This design was run with modified .lib files in place of the original ASAP7 PDK's. Gate delays, capacitances and power were changed (see the excerpt below), so these are not the results of the original ASAP7. The PDK's .lef, .gds and wire RC files are unchanged.

$ cat src/rtl/mcycle_unit_if.sv
// Request/response bundle between the execute-stage control and the multi-cycle
// multiply/divide unit.
//   start        request, sampled only while the unit is idle
//   mcycle_op    00 unsigned mul, 01 signed mul, 10 unsigned div, 11 signed div
//   operand1/2   multiplicand/dividend and multiplier/divisor
//   result1/2    mul: product low/high halves; div: quotient/remainder
//   busy         operation in flight (pipeline stalls on this)
//   done         one-cycle completion pulse
//   div_by_zero  divisor was zero; valid with done, held until next accept
interface mcycle_unit_if #(
  parameter int unsigned WIDTH = 32
);
  logic             start;
  logic [1:0]       mcycle_op;
  logic [WIDTH-1:0] operand1;
  logic [WIDTH-1:0] operand2;
  logic [WIDTH-1:0] result1;
  logic [WIDTH-1:0] result2;
  logic             busy;
  logic             done;
  logic             div_by_zero;

  modport master (
    output start, mcycle_op, operand1, operand2,
    input  result1, result2, busy, done, div_by_zero
  );

  modport slave (
    input  start, mcycle_op, operand1, operand2,
    output result1, result2, busy, done, div_by_zero
  );
endinterface

$ cat src/rtl/mcycle_unit.sv
// Multi-cycle multiply/divide unit: shift-add multiply and restoring divide on operand
// magnitudes, one bit per clock, with sign correction on the final cycle.
//   clk  clock, rising edge
//   rst  asynchronous active-high reset; aborts any operation in flight
//   bus  slave side of mcycle_unit_if (start/op/operands in, results/busy/done out)
// Done rises WIDTH+1 clocks after the accepting edge; results hold until the next finish.
module mcycle_unit #(
  parameter int unsigned WIDTH = 32
) (
  input logic         clk,
  input logic         rst,
  mcycle_unit_if.slave bus
);
  localparam int unsigned CntW = $clog2(WIDTH + 1);

  typedef enum logic [1:0] {StIdle, StCompute, StFinish} state_e;

  state_e                 state_q, state_d;
  logic [CntW-1:0]        cnt_q, cnt_d;
  logic [1:0]             op_q, op_d;
  logic                   sign1_q, sign1_d, sign2_q, sign2_d;
  logic [WIDTH-1:0]       opa_q, opa_d;   // raw dividend, returned on divide-by-zero
  logic [WIDTH-1:0]       mag2_q, mag2_d;
  // mul: {hi, lo} product/multiplier register; div: low half shifts dividend out, quotient in
  logic [2*WIDTH-1:0]     acc_q, acc_d;
  logic [WIDTH:0]         rem_q, rem_d;
  logic [WIDTH-1:0]       res1_q, res1_d, res2_q, res2_d;
  logic                   busy_q, busy_d, done_q, done_d, dbz_q, dbz_d;

  // Operand magnitudes at accept. Two's-complement negation of the most-negative value
  // yields 2^(WIDTH-1), which is exact when read as unsigned.
  logic             neg1, neg2;
  logic [WIDTH-1:0] mag1;
  always_comb begin
    neg1 = bus.mcycle_op[0] & bus.operand1[WIDTH-1];
    neg2 = bus.mcycle_op[0] & bus.operand2[WIDTH-1];
    mag1 = neg1 ? -bus.operand1 : bus.operand1;
  end

  // One shift-add multiply step.
  logic [WIDTH:0]     mul_sum;
  logic [2*WIDTH-1:0] mul_next;
  always_comb begin
    mul_sum  = {1'b0, acc_q[2*WIDTH-1:WIDTH]} + (acc_q[0] ? {1'b0, mag2_q} : '0);
    mul_next = {mul_sum, acc_q[WIDTH-1:1]};
  end

  // One restoring divide step; the extra top bit of the trial difference is the borrow.
  logic [WIDTH+1:0] div_shift, div_trial;
  logic             div_borrow;
  always_comb begin
    div_shift  = {rem_q, acc_q[WIDTH-1]};
    div_trial  = div_shift - {2'b00, mag2_q};
    div_borrow = div_trial[WIDTH+1];
  end

  // Sign-corrected results, used only in StFinish.
  logic [2*WIDTH-1:0] prod_s;
  logic [WIDTH-1:0]   quo_s, rem_s;
  always_comb begin
    prod_s = (sign1_q ^ sign2_q) ? -acc_q : acc_q;
    quo_s  = (sign1_q ^ sign2_q) ? -acc_q[WIDTH-1:0] : acc_q[WIDTH-1:0];
    rem_s  = sign1_q ? -rem_q[WIDTH-1:0] : rem_q[WIDTH-1:0];
  end

  always_comb begin
    state_d = state_q;
    cnt_d   = cnt_q;
    op_d    = op_q;
    sign1_d = sign1_q;
    sign2_d = sign2_q;
    opa_d   = opa_q;
    mag2_d  = mag2_q;
    acc_d   = acc_q;
    rem_d   = rem_q;
    res1_d  = res1_q;
    res2_d  = res2_q;
    busy_d  = busy_q;
    dbz_d   = dbz_q;
    done_d  = 1'b0;
    unique case (state_q)
      StIdle: begin
        if (bus.start) begin
          op_d    = bus.mcycle_op;
          sign1_d = neg1;
          sign2_d = neg2;
          opa_d   = bus.operand1;
          mag2_d  = neg2 ? -bus.operand2 : bus.operand2;
          acc_d   = {{WIDTH{1'b0}}, mag1};
          rem_d   = '0;
          cnt_d   = '0;
          busy_d  = 1'b1;
          dbz_d   = 1'b0;
          state_d = StCompute;
        end
      end
      StCompute: begin
        if (op_q[1]) begin
          rem_d = div_borrow ? div_shift[WIDTH:0] : div_trial[WIDTH:0];
          acc_d = {acc_q[2*WIDTH-1:WIDTH], acc_q[WIDTH-2:0], ~div_borrow};
        end else begin
          acc_d = mul_next;
        end
        cnt_d = cnt_q + CntW'(1);
        if (cnt_q == CntW'(WIDTH - 1)) state_d = StFinish;
      end
      StFinish: begin
        if (!op_q[1]) begin
          res1_d = prod_s[WIDTH-1:0];
          res2_d = prod_s[2*WIDTH-1:WIDTH];
        end else if (mag2_q == '0) begin
          res1_d = '1;
          res2_d = opa_q;
          dbz_d  = 1'b1;
        end else begin
          res1_d = quo_s;
          res2_d = rem_s;
        end
        done_d  = 1'b1;
        busy_d  = 1'b0;
        state_d = StIdle;
      end
      default: state_d = StIdle;
    endcase
  end

  always_ff @(posedge clk or posedge rst) begin
    if (rst) begin
      state_q <= StIdle;
      cnt_q   <= '0;
      op_q    <= '0;
      sign1_q <= 1'b0;
      sign2_q <= 1'b0;
      opa_q   <= '0;
      mag2_q  <= '0;
      acc_q   <= '0;
      rem_q   <= '0;
      res1_q  <= '0;
      res2_q  <= '0;
      busy_q  <= 1'b0;
      done_q  <= 1'b0;
      dbz_q   <= 1'b0;
    end else begin
      state_q <= state_d;
      cnt_q   <= cnt_d;
      op_q    <= op_d;
      sign1_q <= sign1_d;
      sign2_q <= sign2_d;
      opa_q   <= opa_d;
      mag2_q  <= mag2_d;
      acc_q   <= acc_d;
      rem_q   <= rem_d;
      res1_q  <= res1_d;
      res2_q  <= res2_d;
      busy_q  <= busy_d;
      done_q  <= done_d;
      dbz_q   <= dbz_d;
    end
  end

  assign bus.result1     = res1_q;
  assign bus.result2     = res2_q;
  assign bus.busy        = busy_q;
  assign bus.done        = done_q;
  assign bus.div_by_zero = dbz_q;
endmodule
$ cat src/flat_wrapper.sv
// flat-port wrapper written by rule: the top's interface ports become plain ports
module mcycle_unit_flat 
#(
  parameter int unsigned WIDTH = 32
)
  (clk, rst, bus_start, bus_mcycle_op, bus_operand1, bus_operand2, bus_result1, bus_result2, bus_busy, bus_done, bus_div_by_zero);
  mcycle_unit_if #(.WIDTH(WIDTH)) bus_i ();
  input logic clk;
  input logic rst;
  input wire logic [$bits(bus_i.start)-1:0] bus_start;
  input wire logic [$bits(bus_i.mcycle_op)-1:0] bus_mcycle_op;
  input wire logic [$bits(bus_i.operand1)-1:0] bus_operand1;
  input wire logic [$bits(bus_i.operand2)-1:0] bus_operand2;
  output wire logic [$bits(bus_i.result1)-1:0] bus_result1;
  output wire logic [$bits(bus_i.result2)-1:0] bus_result2;
  output wire logic [$bits(bus_i.busy)-1:0] bus_busy;
  output wire logic [$bits(bus_i.done)-1:0] bus_done;
  output wire logic [$bits(bus_i.div_by_zero)-1:0] bus_div_by_zero;
  assign bus_i.start = bus_start;
  assign bus_i.mcycle_op = bus_mcycle_op;
  assign bus_i.operand1 = bus_operand1;
  assign bus_i.operand2 = bus_operand2;
  assign bus_result1 = bus_i.result1;
  assign bus_result2 = bus_i.result2;
  assign bus_busy = bus_i.busy;
  assign bus_done = bus_i.done;
  assign bus_div_by_zero = bus_i.div_by_zero;
  mcycle_unit #(.WIDTH(WIDTH)) u_core (.clk(clk), .rst(rst), .bus(bus_i));
endmodule
$ cat config.mk
export PLATFORM = asap7
export DESIGN_NAME = mcycle_unit_flat
export DESIGN_NICKNAME = d
export VERILOG_FILES = /design/src/rtl/mcycle_unit_if.sv /design/src/rtl/mcycle_unit.sv /design/src/flat_wrapper.sv
export SDC_FILE = /design/constraint.sdc
export NUM_CORES = 1
export LEC_CHECK = 0
export BC_NLDM_LIB_FILES = /design/modified/asap7sc7p5t_AO_RVT_FF_nldm_211120.lib /design/modified/asap7sc7p5t_INVBUF_RVT_FF_nldm_220122.lib /design/modified/asap7sc7p5t_OA_RVT_FF_nldm_211120.lib /design/modified/asap7sc7p5t_SIMPLE_RVT_FF_nldm_211120.lib /design/modified/asap7sc7p5t_SEQ_RVT_FF_nldm_220123.lib
export BUFFER_PORTS_ARGS = -buffer_cell BUFx2_ASAP7_75t_R
export CELL_PAD_IN_SITES_DETAIL_PLACEMENT = 0
export CELL_PAD_IN_SITES_GLOBAL_PLACEMENT = 1
export CORE_MARGIN = 1.2
export CORE_UTILIZATION = 49
export CORNER = BC
export CTS_BUF_LIST = BUFx4_ASAP7_75t_R BUFx8_ASAP7_75t_R
export CTS_CLUSTER_SIZE = 10
export DETAILED_ROUTE_END_ITERATION = 8
export PLACE_DENSITY_LB_ADDON = 0.1
export SYNTH_ARGS = -nofsm -noshare
export SYNTH_HDL_FRONTEND = slang
export SYNTH_SLANG_ARGS = --single-unit
$ cat constraint.sdc
# times in ps, capacitances in fF
create_clock -name clk -period 810 [get_ports clk]
set_input_delay 162 -clock clk [delete_from_list [all_inputs] [get_ports clk]]
set_output_delay 162 -clock clk [all_outputs]
set_load 0.5 [all_outputs]
$ cat asap7_excerpts/config.mk
# From asap7/config.mk (excerpt)
# The design's config.mk overrides what is set with ?=.
export DONT_USE_CELLS          = *x1p*_ASAP7* *xp*_ASAP7*
export DONT_USE_CELLS          += SDF* ICG*
export IO_PLACER_H             ?= M4
export IO_PLACER_V             ?= M5
export MIN_ROUTING_LAYER       ?= M2
export MIN_CLK_ROUTING_LAYER   ?= M4
export MAX_ROUTING_LAYER       ?= M7
$ cat asap7_excerpts/tech.lef
# From asap7/lef/asap7_tech_1x_201209.lef (excerpt)
LAYER M1
  TYPE ROUTING ;
  DIRECTION VERTICAL ;
  PITCH 0.036 ;
  WIDTH 0.018 ;
END M1
LAYER M2
  TYPE ROUTING ;
  DIRECTION HORIZONTAL ;
  WIDTH 0.018 ;
  PITCH 0.045 0.036 ;
END M2
LAYER M3
  TYPE ROUTING ;
  DIRECTION VERTICAL ;
  PITCH 0.036 ;
  WIDTH 0.018 ;
END M3
LAYER M4
  TYPE ROUTING ;
  DIRECTION HORIZONTAL ;
  PITCH 0.048 ;
  WIDTH 0.024 ;
END M4
LAYER M5
  TYPE ROUTING ;
  DIRECTION VERTICAL ;
  PITCH 0.048 ;
  WIDTH 0.024 ;
END M5
LAYER M6
  TYPE ROUTING ;
  DIRECTION HORIZONTAL ;
  PITCH 0.064 ;
  WIDTH 0.032 ;
END M6
LAYER M7
  TYPE ROUTING ;
  DIRECTION VERTICAL ;
  PITCH 0.064 ;
  WIDTH 0.032 ;
  TYPE ROUTING ;
  DIRECTION VERTICAL ;
END M7
# From asap7/lef/asap7sc7p5t_28_R_1x_220121a.lef (excerpt)
SITE asap7sc7p5t
  CLASS CORE ;
  SIZE 0.054 BY 0.270 ;
END asap7sc7p5t
$ cat asap7_excerpts/setRC.tcl
# From asap7/setRC.tcl (excerpt)
# Resistance in kohm and capacitance in fF, per um of wire. Final timing uses extracted values instead.
set_layer_rc -layer M2 -resistance 4.62311E-02 -capacitance 1.84542E-01
set_layer_rc -layer M3 -resistance 3.63251E-02 -capacitance 1.53955E-01
set_layer_rc -layer M4 -resistance 2.03083E-02 -capacitance 1.89434E-01
set_layer_rc -layer M5 -resistance 1.93005E-02 -capacitance 1.71593E-01
set_layer_rc -layer M6 -resistance 1.18619E-02 -capacitance 1.76146E-01
set_layer_rc -layer M7 -resistance 1.25311E-02 -capacitance 1.47030E-01
set_wire_rc -signal -resistance 3.23151E-02 -capacitance 1.73323E-01
set_wire_rc -clock -resistance 5.13971E-02 -capacitance 1.44549E-01
$ cat asap7_excerpts/modified/cells.lib
/* modified .lib (not the original values) */
/* An excerpt, not the whole library; the values are the modified ones that the flow read. It holds,
   for a selection of cell families, the type with the most instances after synthesis. It also
   covers part of the worst setup path after layout. Some of that path's arcs have their delay
   table, with only the index points near the path's slews and loads. Where several tables fit an
   arc's edges, the slowest sets its delay; tables that set no delay on this path are left out.
   Further tables are examples, with their first few index points only. Units and nominal
   conditions, the same in each file, are given once. Everything else is left out. */
/* /design/modified/asap7sc7p5t_AO_RVT_FF_nldm_211120.lib (modified) */
library (asap7sc7p5t_AO_RVT_FF_nldm_211120) {
  delay_model : table_lookup;
  capacitive_load_unit (1,ff);
  leakage_power_unit : "1pW";
  time_unit : "1ps";
  voltage_unit : "1V";
  nom_voltage : 0.77;
  lu_table_template (delay_template_7x7_x1) {
    variable_1 : input_net_transition;
    variable_2 : total_output_net_capacitance;
  }
  power_lut_template (power_template_7x7_x1) {
    variable_1 : input_transition_time;
    variable_2 : total_output_net_capacitance;
  }
  cell (AO21x1_ASAP7_75t_R) {
    area : 0.08748;
    leakage_power () {
      value : 174.692;
    }
    pin (Y) {
      direction : output;
      function : "(A1 * A2) + (B)";
      internal_power () {
        related_pin : "B";
        when : "(!A1 * !A2)";
        rise_power (power_template_7x7_x1) {
          index_1 ("5, 10, 20");
          index_2 ("0.72, 1.44");
          values ( \
            "0.109615, 0.114772", \
            "0.104352, 0.108596", \
            "0.10127, 0.105117" \
          );
        }
      }
    }
    pin (A1) {
      direction : input;
      capacitance : 0.657208;
      rise_capacitance : 0.657208;
      fall_capacitance : 0.648293;
    }
    pin (A2) {
      direction : input;
      capacitance : 0.672223;
      rise_capacitance : 0.672223;
      fall_capacitance : 0.672041;
    }
    pin (B) {
      direction : input;
      capacitance : 0.672531;
      rise_capacitance : 0.664427;
      fall_capacitance : 0.672531;
    }
  }
  cell (AOI21x1_ASAP7_75t_R) {
    area : 0.11664;
    pin (Y) {
      direction : output;
      function : "(!A1 * !B) + (!A2 * !B)";
      timing () {
        related_pin : "A1";
        timing_sense : negative_unate;
        timing_type : combinational;
        cell_fall (delay_template_7x7_x1) {
          index_1 ("10, 20, 40, 80");
          index_2 ("5.76, 11.52, 23.04");
          values ( \
            "17.4464, 28.5605, 50.7551", \
            "20.3872, 31.5058, 53.7712", \
            "25.9782, 37.574, 59.8784", \
            "33.1692, 48.239, 72.0408" \
          );
        }
      }
    }
    pin (A1) {
      direction : input;
      capacitance : 1.31418;
      rise_capacitance : 1.29668;
      fall_capacitance : 1.31418;
    }
    pin (A2) {
      direction : input;
      capacitance : 1.15516;
      rise_capacitance : 1.15417;
      fall_capacitance : 1.15516;
    }
    pin (B) {
      direction : input;
      capacitance : 1.31612;
      rise_capacitance : 1.31612;
      fall_capacitance : 1.31348;
    }
  }
}
/* /design/modified/asap7sc7p5t_INVBUF_RVT_FF_nldm_220122.lib (modified) */
library (asap7sc7p5t_INVBUF_RVT_FF_nldm_211120) {
  lu_table_template (delay_template_7x7_x1) {
    variable_1 : input_net_transition;
    variable_2 : total_output_net_capacitance;
  }
  cell (BUFx2_ASAP7_75t_R) {
    area : 0.0729;
    leakage_power () {
      value : 133.077;
    }
    pin (Y) {
      direction : output;
      function : "A";
      timing () {
        related_pin : "A";
        timing_sense : positive_unate;
        timing_type : combinational;
        cell_rise (delay_template_7x7_x1) {
          index_1 ("5, 10");
          index_2 ("1.44, 2.88");
          values ( \
            "14.5013, 17.1148", \
            "16.2437, 18.8505" \
          );
        }
      }
    }
    pin (A) {
      direction : input;
      capacitance : 0.536649;
      rise_capacitance : 0.536649;
      fall_capacitance : 0.536337;
    }
  }
  cell (INVx1_ASAP7_75t_R) {
    area : 0.04374;
    leakage_power () {
      value : 60.9923;
    }
    pin (Y) {
      direction : output;
      function : "!A";
      timing () {
        related_pin : "A";
        timing_sense : negative_unate;
        timing_type : combinational;
        cell_fall (delay_template_7x7_x1) {
          index_1 ("20, 40, 80, 160");
          index_2 ("0.72, 1.44, 2.88");
          values ( \
            "7.81347, 10.6682, 15.0768", \
            "9.81857, 13.6675, 19.629", \
            "12.1864, 17.3513, 25.2221", \
            "14.746, 21.6351, 32.196" \
          );
        }
      }
    }
    pin (A) {
      direction : input;
      capacitance : 0.724739;
      rise_capacitance : 0.724699;
      fall_capacitance : 0.724739;
    }
  }
}
/* /design/modified/asap7sc7p5t_OA_RVT_FF_nldm_211120.lib (modified) */
library (asap7sc7p5t_OA_RVT_FF_nldm_211120) {
  lu_table_template (delay_template_7x7_x1) {
    variable_1 : input_net_transition;
    variable_2 : total_output_net_capacitance;
  }
  cell (OA211x2_ASAP7_75t_R) {
    area : 0.11664;
    pin (Y) {
      direction : output;
      function : "(A1 * B * C) + (A2 * B * C)";
      timing () {
        related_pin : "A1";
        timing_sense : positive_unate;
        timing_type : combinational;
        cell_fall (delay_template_7x7_x1) {
          index_1 ("20, 40, 80");
          index_2 ("1.44, 2.88, 5.76");
          values ( \
            "40.6043, 45.0258, 52.2277", \
            "47.1127, 51.6197, 58.8812", \
            "57.1328, 61.8332, 69.3715" \
          );
        }
      }
    }
    pin (A1) {
      direction : input;
      capacitance : 0.514108;
      rise_capacitance : 0.509807;
      fall_capacitance : 0.514108;
    }
    pin (A2) {
      direction : input;
      capacitance : 0.541898;
      rise_capacitance : 0.541564;
      fall_capacitance : 0.541898;
    }
    pin (B) {
      direction : input;
      capacitance : 0.415166;
      rise_capacitance : 0.415166;
      fall_capacitance : 0.408776;
    }
    pin (C) {
      direction : input;
      capacitance : 0.424898;
      rise_capacitance : 0.424898;
      fall_capacitance : 0.417185;
    }
  }
  cell (OA21x2_ASAP7_75t_R) {
    area : 0.10206;
    leakage_power () {
      value : 118.393;
    }
    pin (Y) {
      direction : output;
      function : "(A1 * B) + (A2 * B)";
    }
    pin (A1) {
      direction : input;
      capacitance : 0.587439;
      rise_capacitance : 0.579614;
      fall_capacitance : 0.587439;
    }
    pin (A2) {
      direction : input;
      capacitance : 0.616065;
      rise_capacitance : 0.616065;
      fall_capacitance : 0.616;
    }
    pin (B) {
      direction : input;
      capacitance : 0.604505;
      rise_capacitance : 0.604505;
      fall_capacitance : 0.597789;
    }
  }
}
/* /design/modified/asap7sc7p5t_SIMPLE_RVT_FF_nldm_211120.lib (modified) */
library (asap7sc7p5t_SIMPLE_RVT_FF_nldm_250407) {
  lu_table_template (delay_template_7x7) {
    variable_1 : input_net_transition;
    variable_2 : total_output_net_capacitance;
  }
  power_lut_template (power_template_7x7) {
    variable_1 : input_transition_time;
    variable_2 : total_output_net_capacitance;
  }
  cell (AND2x2_ASAP7_75t_R) {
    area : 0.08748;
    cell_leakage_power : 103.27;
    leakage_power () {
      value : 103.27;
    }
    pin (Y) {
      direction : output;
      function : "(A * B)";
      timing () {
        related_pin : "B";
        timing_sense : positive_unate;
        timing_type : combinational;
        cell_rise (delay_template_7x7) {
          index_1 ("80, 160, 320");
          index_2 ("5.76, 11.52, 23.04");
          values ( \
            "55.8015, 69.0084, 94.4491", \
            "65.3931, 78.6319, 103.803", \
            "76.6676, 90.174, 115.429" \
          );
        }
      }
    }
    pin (A) {
      direction : input;
      capacitance : 0.441111;
      rise_capacitance : 0.441111;
      fall_capacitance : 0.432304;
    }
    pin (B) {
      direction : input;
      capacitance : 0.450069;
      rise_capacitance : 0.449388;
      fall_capacitance : 0.450069;
    }
  }
  cell (MAJx2_ASAP7_75t_R) {
    area : 0.13122;
    cell_leakage_power : 222.403;
    leakage_power () {
      value : 222.403;
    }
    pin (Y) {
      direction : output;
      function : "(A * B) + (A * C) + (B * C)";
      timing () {
        related_pin : "C";
        timing_sense : positive_unate;
        timing_type : combinational;
        when : "(!A * B)";
        cell_fall (delay_template_7x7) {
          index_1 ("10, 20");
          index_2 ("1.44, 2.88, 5.76");
          values ( \
            "19.3744, 21.7392, 25.647", \
            "21.6458, 24.0056, 27.9155" \
          );
        }
      }
    }
    pin (A) {
      direction : input;
      capacitance : 0.706295;
      rise_capacitance : 0.706295;
      fall_capacitance : 0.705968;
    }
    pin (B) {
      direction : input;
      capacitance : 1.33825;
      rise_capacitance : 1.32643;
      fall_capacitance : 1.33825;
    }
    pin (C) {
      direction : input;
      capacitance : 1.15245;
      rise_capacitance : 1.14973;
      fall_capacitance : 1.15245;
    }
  }
  cell (NAND2x1_ASAP7_75t_R) {
    area : 0.08748;
    cell_leakage_power : 119.757;
    leakage_power () {
      value : 119.757;
    }
    pin (Y) {
      direction : output;
      function : "(!A) + (!B)";
    }
    pin (A) {
      direction : input;
      capacitance : 0.992662;
      rise_capacitance : 0.992662;
      fall_capacitance : 0.961685;
    }
    pin (B) {
      direction : input;
      capacitance : 0.994106;
      rise_capacitance : 0.992625;
      fall_capacitance : 0.994106;
    }
  }
  cell (NAND3x1_ASAP7_75t_R) {
    area : 0.16038;
    pin (Y) {
      direction : output;
      function : "(!A) + (!B) + (!C)";
      timing () {
        related_pin : "B";
        timing_sense : negative_unate;
        timing_type : combinational;
        cell_rise (delay_template_7x7) {
          index_1 ("10, 20");
          index_2 ("0.72, 1.44, 2.88");
          values ( \
            "17.2455, 20.504, 26.8306", \
            "22.1527, 25.7653, 32.1409" \
          );
        }
      }
    }
    pin (A) {
      direction : input;
      capacitance : 1.30703;
      rise_capacitance : 1.30297;
      fall_capacitance : 1.30703;
    }
    pin (B) {
      direction : input;
      capacitance : 1.2714;
      rise_capacitance : 1.2714;
      fall_capacitance : 1.23011;
    }
    pin (C) {
      direction : input;
      capacitance : 1.22674;
      rise_capacitance : 1.22674;
      fall_capacitance : 1.18101;
    }
  }
  cell (NOR2x1_ASAP7_75t_R) {
    area : 0.08748;
    cell_leakage_power : 54.5888;
    leakage_power () {
      value : 54.5888;
    }
    pin (Y) {
      direction : output;
      function : "(!A * !B)";
      timing () {
        related_pin : "A";
        timing_sense : negative_unate;
        timing_type : combinational;
        cell_rise (delay_template_7x7) {
          index_1 ("5, 10, 20");
          index_2 ("0.72, 1.44, 2.88");
          values ( \
            "7.89409, 10.0919, 14.3906", \
            "9.31204, 11.58, 15.9002", \
            "11.1388, 13.8429, 18.6433" \
          );
        }
      }
    }
    pin (A) {
      direction : input;
      capacitance : 0.958707;
      rise_capacitance : 0.92642;
      fall_capacitance : 0.958707;
    }
    pin (B) {
      direction : input;
      capacitance : 0.971687;
      rise_capacitance : 0.971687;
      fall_capacitance : 0.969962;
    }
  }
  cell (OR2x2_ASAP7_75t_R) {
    area : 0.08748;
    cell_leakage_power : 135.635;
    leakage_power () {
      value : 135.635;
    }
    pin (Y) {
      direction : output;
      function : "(A) + (B)";
    }
    pin (A) {
      direction : input;
      capacitance : 0.516707;
      rise_capacitance : 0.50536;
      fall_capacitance : 0.516707;
    }
    pin (B) {
      direction : input;
      capacitance : 0.514838;
      rise_capacitance : 0.514838;
      fall_capacitance : 0.514324;
    }
  }
  cell (OR3x1_ASAP7_75t_R) {
    area : 0.08748;
    pin (Y) {
      direction : output;
      function : "(A) + (B) + (C)";
      timing () {
        related_pin : "B";
        timing_sense : positive_unate;
        timing_type : combinational;
        cell_rise (delay_template_7x7) {
          index_1 ("40, 80, 160");
          index_2 ("0.72, 1.44");
          values ( \
            "18.193, 20.4784", \
            "21.7941, 24.1574", \
            "25.6793, 28.2212" \
          );
        }
      }
    }
    pin (A) {
      direction : input;
      capacitance : 0.588326;
      rise_capacitance : 0.588326;
      fall_capacitance : 0.58722;
    }
    pin (B) {
      direction : input;
      capacitance : 0.551868;
      rise_capacitance : 0.541314;
      fall_capacitance : 0.551868;
    }
    pin (C) {
      direction : input;
      capacitance : 0.581641;
      rise_capacitance : 0.569847;
      fall_capacitance : 0.581641;
    }
  }
  cell (TIEHIx1_ASAP7_75t_R) {
    area : 0.04374;
    cell_leakage_power : 1.21078;
    leakage_power () {
      value : 1.21078;
    }
    pin (H) {
      direction : output;
      function : "1";
    }
  }
  cell (XNOR2x2_ASAP7_75t_R) {
    area : 0.16038;
    cell_leakage_power : 231.548;
    leakage_power () {
      value : 231.548;
    }
    pin (Y) {
      direction : output;
      function : "(A * B) + (!A * !B)";
      timing () {
        related_pin : "A";
        timing_sense : non_unate;
        timing_type : combinational;
        cell_rise (delay_template_7x7) {
          index_1 ("5, 10, 20");
          index_2 ("1.44, 2.88");
          values ( \
            "24.4677, 27.1432", \
            "25.831, 28.5129", \
            "28.2172, 30.8957" \
          );
        }
      }
      internal_power () {
        related_pin : "B";
        rise_power (power_template_7x7) {
          index_1 ("5, 10, 20");
          index_2 ("1.44, 2.88, 5.76");
          values ( \
            "0.64063, 0.65074, 0.65932", \
            "0.63451, 0.644015, 0.65312", \
            "0.6308, 0.640495, 0.649685" \
          );
        }
      }
    }
    pin (A) {
      direction : input;
      capacitance : 1.03895;
      rise_capacitance : 1.0328;
      fall_capacitance : 1.03895;
    }
    pin (B) {
      direction : input;
      capacitance : 0.973766;
      rise_capacitance : 0.973766;
      fall_capacitance : 0.881488;
    }
  }
}
/* /design/modified/asap7sc7p5t_SEQ_RVT_FF_nldm_220123.lib (modified) */
library (asap7sc7p5t_SEQ_RVT_FF_nldm_220123) {
  lu_table_template (delay_template_7x7) {
    variable_1 : input_net_transition;
    variable_2 : total_output_net_capacitance;
  }
  power_lut_template (passive_power_template_7x1) {
    variable_1 : input_transition_time;
  }
  cell (DFFASRHQNx1_ASAP7_75t_R) {
    area : 0.37908;
    leakage_power () {
      value : 280.286;
    }
    pin (QN) {
      direction : output;
      function : "IQN";
      timing () {
        related_pin : "CLK";
        timing_sense : non_unate;
        timing_type : rising_edge;
        cell_fall (delay_template_7x7) {
          index_1 ("10, 20, 40");
          index_2 ("11.52, 23.04");
          values ( \
            "76.3985, 105.216", \
            "79.313, 108.125", \
            "83.6341, 112.481" \
          );
        }
      }
    }
    pin (CLK) {
      direction : input;
      capacitance : 0.467931;
      rise_capacitance : 0.467931;
      fall_capacitance : 0.467751;
      internal_power () {
        when : "(!D * !RESETN * !SETN * !QN)";
        rise_power (passive_power_template_7x1) {
          index_1 ("5, 10");
          values ( \
            "0.190665, 0.187906" \
          );
        }
      }
    }
    pin (D) {
      direction : input;
      capacitance : 0.579789;
      rise_capacitance : 0.579789;
      fall_capacitance : 0.577075;
    }
    pin (RESETN) {
      direction : input;
      capacitance : 0.746705;
      rise_capacitance : 0.746705;
      fall_capacitance : 0.744282;
    }
    pin (SETN) {
      direction : input;
      capacitance : 1.08295;
      rise_capacitance : 1.08076;
      fall_capacitance : 1.08295;
    }
    ff (IQN,IQNN) {
      clear : "!SETN";
      clocked_on : "CLK";
      next_state : "!D";
      preset : "!RESETN";
    }
  }
}
# results with the modified .lib
# Yosys cells after proc, flatten, opt, wreduce, memory -nomap -nowiden

Index checks and enable logic that the tools add are counted.
W data, S select, Z words.

Flip-flop bits (word level): 240
Word-level logic and storage cells: 76
Bits of input ports: 69

Muxes and demuxes: 29
Reduce and logical (&&, ||, !) cells: 11
Add/sub/neg operators: 8
Equality and inequality tests: 9
Bitwise logic cells: 4

Operators by type and width:

| cell                  | count |
|---|---|
| $mux W32              | 9 |
| $mux W64              | 3 |
| $neg A32 Y32          | 4 |
| $pmux W64 S2          | 1 |
| $mux W33              | 3 |
| $pmux W33 S2          | 1 |
| $neg A64 Y64          | 1 |
| $sub A34 B32 Y34      | 1 |
| $add A32 B33 Y33      | 1 |
| $logic_not A32 Y1     | 1 |
| $pmux W6 S2           | 1 |
| $ne A2 B1 Y1 const B  | 4 |
| $reduce_and A2 Y1     | 4 |
| $add A6 B1 Y6 const B | 1 |
| $eq A6 B5 Y1 const B  | 1 |
| $mux W6               | 1 |
| $reduce_and A3 Y1     | 2 |
| $mux W1               | 5 |
| $mux W2               | 2 |
| $ne A2 B2 Y1 const B  | 2 |
| $pmux W1 S2           | 2 |
| $pmux W2 S2           | 1 |
| $reduce_and A4 Y1     | 1 |
| $reduce_bool A2 Y1    | 2 |
| 6 further kinds       | 7 |

# Logic depth before layout (Yosys ltp)

Word-level depth: 4
Mapped depth: 16

# Worst setup path before layout

OpenSTA, ideal clock, no wires.

Path type: input port to flip-flop
From: input port bus_operand2[4]
To: register u_core.mag2_q[30]
Setup slack: 278.3 ps
Library setup time: 15.6 ps
Arrival: 516.1 ps
Path buffers: 0
Stages on the path: 11
Path through: OR5x1 OR5x1 OR5x1 OR3x1 OR3x1 OR5x1 OR4x1 OR2x2 NAND2x1 XNOR2x2 OA21x2

Longest elaborated chain between the ends: 2

Ends and longest elaborated chain:

| what                 | line               | text |
|---|---|---|
| from (decl)          | flat_wrapper.sv:13 | `input wire logic [$bits(bus_i.operand2)-1:0] bus_operand2;` |
| $neg A32 Y32         | mcycle_unit.sv:88  | `mag2_d = neg2 ? -bus.operand2 : bus.operand2;` |
| $mux W32             | mcycle_unit.sv:88  |  |
| to (signal assigned) | mcycle_unit.sv:150 | `mag2_q <= mag2_d;` |
| to (decl)            | mcycle_unit.sv:23  | `logic [WIDTH-1:0] mag2_q, mag2_d;` |

Every way passes these cells.
A chain may end at the register's enable or synchronous reset.

# Worst setup path in the final report

From: register u_core.acc_q[31]
To: register u_core.acc_q[0]

Longest elaborated chain between the ends: 4

Ends and longest elaborated chain:

| what                   | line               | text |
|---|---|---|
| from (decl)            | mcycle_unit.sv:25  | `logic [2*WIDTH-1:0] acc_q, acc_d;` |
| from (signal assigned) | mcycle_unit.sv:136 | `acc_q <= '0;` |
| from (signal assigned) | mcycle_unit.sv:151 | `acc_q <= acc_d;` |
| $sub A34 B32 Y34       | mcycle_unit.sv:53  | `div_trial = div_shift - {2'b00, mag2_q};` |
| $not A1 Y1             | mcycle_unit.sv:100 | `acc_d = {acc_q[2*WIDTH-1:WIDTH], acc_q[WIDTH-2:0], ~div_borrow};` |
| $mux W64               | mcycle_unit.sv:98  | `if (op_q[1]) begin` |
| $pmux W64 S2           | mcycle_unit.sv:81  | `unique case (state_q)` |

Every way passes these cells. The select of a mux whose other input is x is not followed.

# The excerpt's cells in the synthesized netlist

Cells by type:

| cell                          | count | area (um2) |
|---|---|---|
| DFFASRHQNx1                   | 239   | 90.600 |
| XNOR2x2                       | 227   | 36.406 |
| AO21x1                        | 224   | 19.596 |
| BUFx2                         | 181   | 13.195 |
| INVx1                         | 173   | 7.567 |
| OA21x2                        | 161   | 16.432 |
| AND2x2                        | 143   | 12.510 |
| NAND2x1                       | 120   | 10.498 |
| OR2x2                         | 80    | 6.998 |
| AOI21x1                       | 79    | 9.215 |
| OA211x2                       | 68    | 7.932 |
| NOR2x1                        | 64    | 5.599 |
| OR3x1                         | 59    | 5.161 |
| MAJx2                         | 36    | 4.724 |
| NAND3x1                       | 7     | 1.123 |
| TIEHIx1                       | 1     | 0.044 |
| types not in the excerpt (29) | 417   | 51.686 |
| all cells                     | 2279  | 299.284 |

# Cell delays on the worst setup path of the routed design

Extracted parasitics: loads include the wires, and delays are computed at the effective capacitance, not at the whole load.

Path type: flip-flop to flip-flop
Launch clock arrival: 75.0 ps

Arcs:

| cell        | timing arc | transitions | wire delay to the input (ps) | input transition (ps) | fanout | output load (fF) | arc delay (ps) |
|---|---|---|---|---|---|---|---|
| DFFASRHQNx1 | CLK->QN    | rise->fall  | 0.0                          | 13.2                  | 10     | 12.22            | 78.0 |
| AND2x2      | A->Y       | fall->fall  | 3.4                          | 77.6                  | 1      | 1.88             | 54.2 |
| FAx1        | CI->CON    | fall->rise  | 0.1                          | 17.5                  | 2      | 2.06             | 22.6 |
| INVx1       | A->Y       | rise->fall  | 0.1                          | 46.0                  | 1      | 1.21             | 12.9 |
| MAJx2       | C->Y       | fall->fall  | 0.1                          | 16.4                  | 2      | 1.95             | 21.6 |
| AO211x2     | A2->Y      | fall->fall  | 0.2                          | 10.4                  | 4      | 3.91             | 21.4 |
| NAND3x1     | B->Y       | fall->rise  | 0.6                          | 15.0                  | 2      | 1.32             | 22.5 |
| AND2x2      | A->Y       | rise->rise  | 0.1                          | 31.5                  | 2      | 2.75             | 34.7 |
| AOI21x1     | A1->Y      | rise->fall  | 0.6                          | 21.1                  | 5      | 6.43             | 21.1 |
| OA211x2     | A1->Y      | fall->fall  | 2.7                          | 35.7                  | 1      | 1.11             | 44.7 |
| XOR2x2      | B->Y       | fall->rise  | 0.1                          | 16.2                  | 34     | 30.94            | 71.7 |
| AND2x2      | B->Y       | rise->rise  | 9.8                          | 127.6                 | 6      | 9.09             | 68.4 |
| OR3x1       | B->Y       | rise->rise  | 2.8                          | 56.8                  | 1      | 0.68             | 19.6 |
| OA21x2      | B->Y       | rise->rise  | 0.0                          | 8.9                   | 1      | 0.65             | 24.7 |

Arrival: 613.5 ps
Required time: 871.7 ps
Setup slack: 258.2 ps

# results with the modified .lib
==> qor.yml <==
critical_path_required_ps: 872
clock-skew-final_ps: 6.55
num_io_pins: 136
cts_tree: "done"
outcome: "finished clean"
die_height_um: 27.1
clkSinkCount: 239
hold_violations: 0
cp-start-kind: "flop"
grt_pass1_wl_um: 11600
crit_type: "reg2reg"
routed-wl-m3_um: 3710
m4RoutedLength_um: 829
route.layer.m2.wl_um: 3110
ys_warn_count: 1
syn_avg_cell_area_um2: 0.131
placement_rows: 90
final_antenna_net_count: 0
avgRoutedWirePerCell_um: 2.89
ys_seq_area_share_pct: 30.3
fin_crit_ps: 552
avgViaCountPerCell: 8.41
timing.final.crit_share_pct: 68.1
cts_made_buffers: 31
final_report_setup_violation_count: 0
synth_top_area_share_pct: 30.3
global_route.overflow_total: 0
async_reset_ff_share_pct: 100
critical_path.max_fanout: 34
dpl.hpwl_um: 5850
p_leak_nw: 278
dpl-instance-area_um2: 313
maximum_clock_frequency_mhz: 1810
cp.arrival_ps: 613
die_w_um: 27.1
synth_seq_cells: 239
synth.top_cells.by_area: "DFFASRHQNx1 30%, XNOR2x2 12%, AO21x1 6.5%"
post_synth_instance_area_um2: 299
hold_path_class: "reg2reg"
synth_cell_type_count: 45
cts_root_buffer: "BUFx8"
post_route_drc_violation_count: 0
place.gp.congestion: 0.610
area_growth_syn_to_layout_pct: 7.38
end_kind: "flop"
die_area_um2: 735
synthDominantAreaCellType: "DFFASRHQNx1"
io_buffer_count: 135
p_per_area_nw_per_um2: 12100
drt_pass1_iterations: 4
synth_flop_cell: "DFFASRHQNx1"
vdd.ir_drop.worst_mv: 3.37
layout-drive-gt1-share_pct: 39.3
post_synth_inst_count: 2279
rsz_0062_raised_after_global_routing: "false"
cts_max_path_buffers: 3
path_clk_slew_ps: 13
antennaDiodeCount: 0
post_cts_resized: 0
worst_slew_margin_rel_pct: 5.22
count_of_maximum_capacitance_violations: 0
measured_slew_at_the_worst_slew_check_pin_ps: 303
maxSlewViolCount: 0
layout.nets: 2586
clock_latency_ps: 78
layout.cell_area.non_filler_um2: 321
track_usage_pct: 12.4
routed_wirelength_um: 7870
first_global_vias: 19800
initial_utilization_pct: 50.0
vias: 22900
maximum_number_of_pins_on_one_net_before_global_route_repair: 107
number_of_buffers_inserted_for_hold_repair_after_clock_tree_synthesis: 0
detailedRoute.firstIterationViolations: 551
tns_ps: 0
h-tree-depth: 1
core_region_area_um2: 598
cts_setup_buffers: 0
## metrics by stage
| step | hold slack [ps] | cells | worst slack, ps | power (mW) | util [%] |
|---|---|---|---|---|---|
| after detailed placement | 40.1 | 2663 | 234 | 3.55 | 52.3 |
| final | 40.5 | 2719 | 258 | 3.87 | 53.7 |
| after global placement | 39.5 | 2663 | 235 | 3.52 | 52.3 |
| after CTS | 40.4 | 2719 | 263 | 3.85 | 53.7 |
| after floorplan | 38.6 | 2517 | 207 | 3.14 | - |
| after global routing | 41.0 | 2719 | 247 | 4.03 | 53.7 |
## routing by layer
| metal | vias up | share of wire [%] | GRT usage, % |
|---|---|---|---|
| M3 | 1405 | 47 | 24.3 |
| M2 | 13200 | 40 | 31.0 |
| M7 | - | 0 | 0 |
| M6 | 0 | 0 | 0 |
| M1 | 8132 | - | - |
| M5 | 0 | 2.7 | 2.29 |
| M4 | 176 | 11 | 3.19 |
## power by group
| part | total (mW) | internal, mW | switching, mW |
|---|---|---|---|
| registers | 0.855 | 0.443 | 0.412 |
| clock network | 0.302 | 0.134 | 0.168 |
| logic | 2.72 | 1.28 | 1.44 |
## worst max-delay path: stages (launching register included)
cell and delay (ps):
DFFASRHQNx1 78, AND2x2 54, FAx1 23, INVx1 13
MAJx2 22, AO211x2 21, NAND3x1 23, AND2x2 35
AOI21x1 21, OA211x2 45, XOR2x2 72, AND2x2 68
OR3x1 20, OA21x2 25
## layout make-up
| type | instances | area (um2) |
|---|---|---|
| Clock inverter | 5 | 0.335 |
| Multi-Input combinational cell | 1679 | 187 |
| Timing Repair Buffer | 152 | 11.4 |
| Tie cell | 239 | 10.5 |
| Fill cell | 3309 | 277 |
| Clock buffer | 51 | 8.12 |
| Inverter | 174 | 7.67 |
| Tap cell | 180 | 5.25 |
| Sequential cell | 239 | 90.6 |
## flip-flops by register name (all words and copies together), names as in the netlist
name                    flops
u_core.bus.result2         32
u_core.bus.busy             1
u_core.acc_q               64
u_core.opa_q               32
u_core.op_q                 1
u_core.cnt_q                6
u_core.sign1_q              1
u_core.bus.result1         32
u_core.mag2_q              32
u_core.sign2_q              1
u_core.state_q              2
u_core.bus.done             1
u_core.bus.div_by_zero      1
u_core.rem_q               33
## final timing paths
| check | start | end | slack (ps) | depth (start not counted) |
|---|---|---|---|---|
| setup / recovery | u_core.acc_q[31] | u_core.acc_q[0] | 258 | 13 |
| hold / removal | u_core.bus.result1[27] | u_core.bus.result1[27] | 40 | 1 |
| setup reg to reg | u_core.acc_q[31] | u_core.acc_q[0] | 258 | 13 |
| hold reg to reg | u_core.bus.result1[27] | u_core.bus.result1[27] | 40 | 1 |
| max in group asynchronous | rst | u_core.acc_q[7] | 508 | 3 |
| min in group asynchronous | rst | u_core.rem_q[27] | 108 | 2 |
## synthesized netlist by cell type, types with 2 or more instances
master,count
AO221x1,16
AND2x2,143
AO31x2,2
MAJx2,36
NAND2x1,120
AOI21x1,79
OR4x1,9
DFFASRHQNx1,239
AND3x1,89
OAI22x1,25
OR3x1,59
XNOR2x1,2
AO32x1,57
NAND3x1,7
OA21x2,161
AOI211x1,9
AO21x1,224
INVx1,173
AND4x1,41
AO211x2,6
NOR2x1,64
XOR2x2,42
OR5x1,11
OA31x2,4
AND3x4,3
OA211x2,68
AOI22x1,22
OA22x2,4
OAI21x1,40
AND2x4,2
AND5x1,21
OR2x2,80
BUFx3,3
XNOR2x2,227
BUFx2,181
## kinds of logic (layout without fill, tap and decap cells)
family | Yosys count | after routing | synth area share [%]
adders and majority gates | 37 | 37 | 1.65
AOI/OAI and AO/OA | 719 | 719 | 26.4
and+or+nand+nor | 652 | 652 | 20.0
buffers and inverters | 360 | 382 | 7.13
DFF | 239 | 239 | 30.3
xor gates and xnor gates | 271 | 271 | 14.5
other | 1 | 239 | 0.0146
## placed cells by master, fill, tap and decap left out, types with 40 or more instances in the layout
| cell | count |
|---|---|
| AND2x2 | 143 |
| AND3x1 | 88 |
| AND4x1 | 41 |
| AO21x1 | 224 |
| AO32x1 | 57 |
| AOI21x1 | 79 |
| BUFx2 | 135 |
| BUFx8 | 40 |
| DFFASRHQNx1 | 239 |
| INVx1 | 171 |
| NAND2x1 | 117 |
| NOR2x1 | 64 |
| OA211x2 | 68 |
| OA21x2 | 161 |
| OAI21x1 | 40 |
| OR2x2 | 80 |
| OR3x1 | 59 |
| TIEHIx1 | 239 |
| XNOR2x2 | 227 |
| XOR2x2 | 42 |
Note: power is estimated with default switching activity, not from simulation.
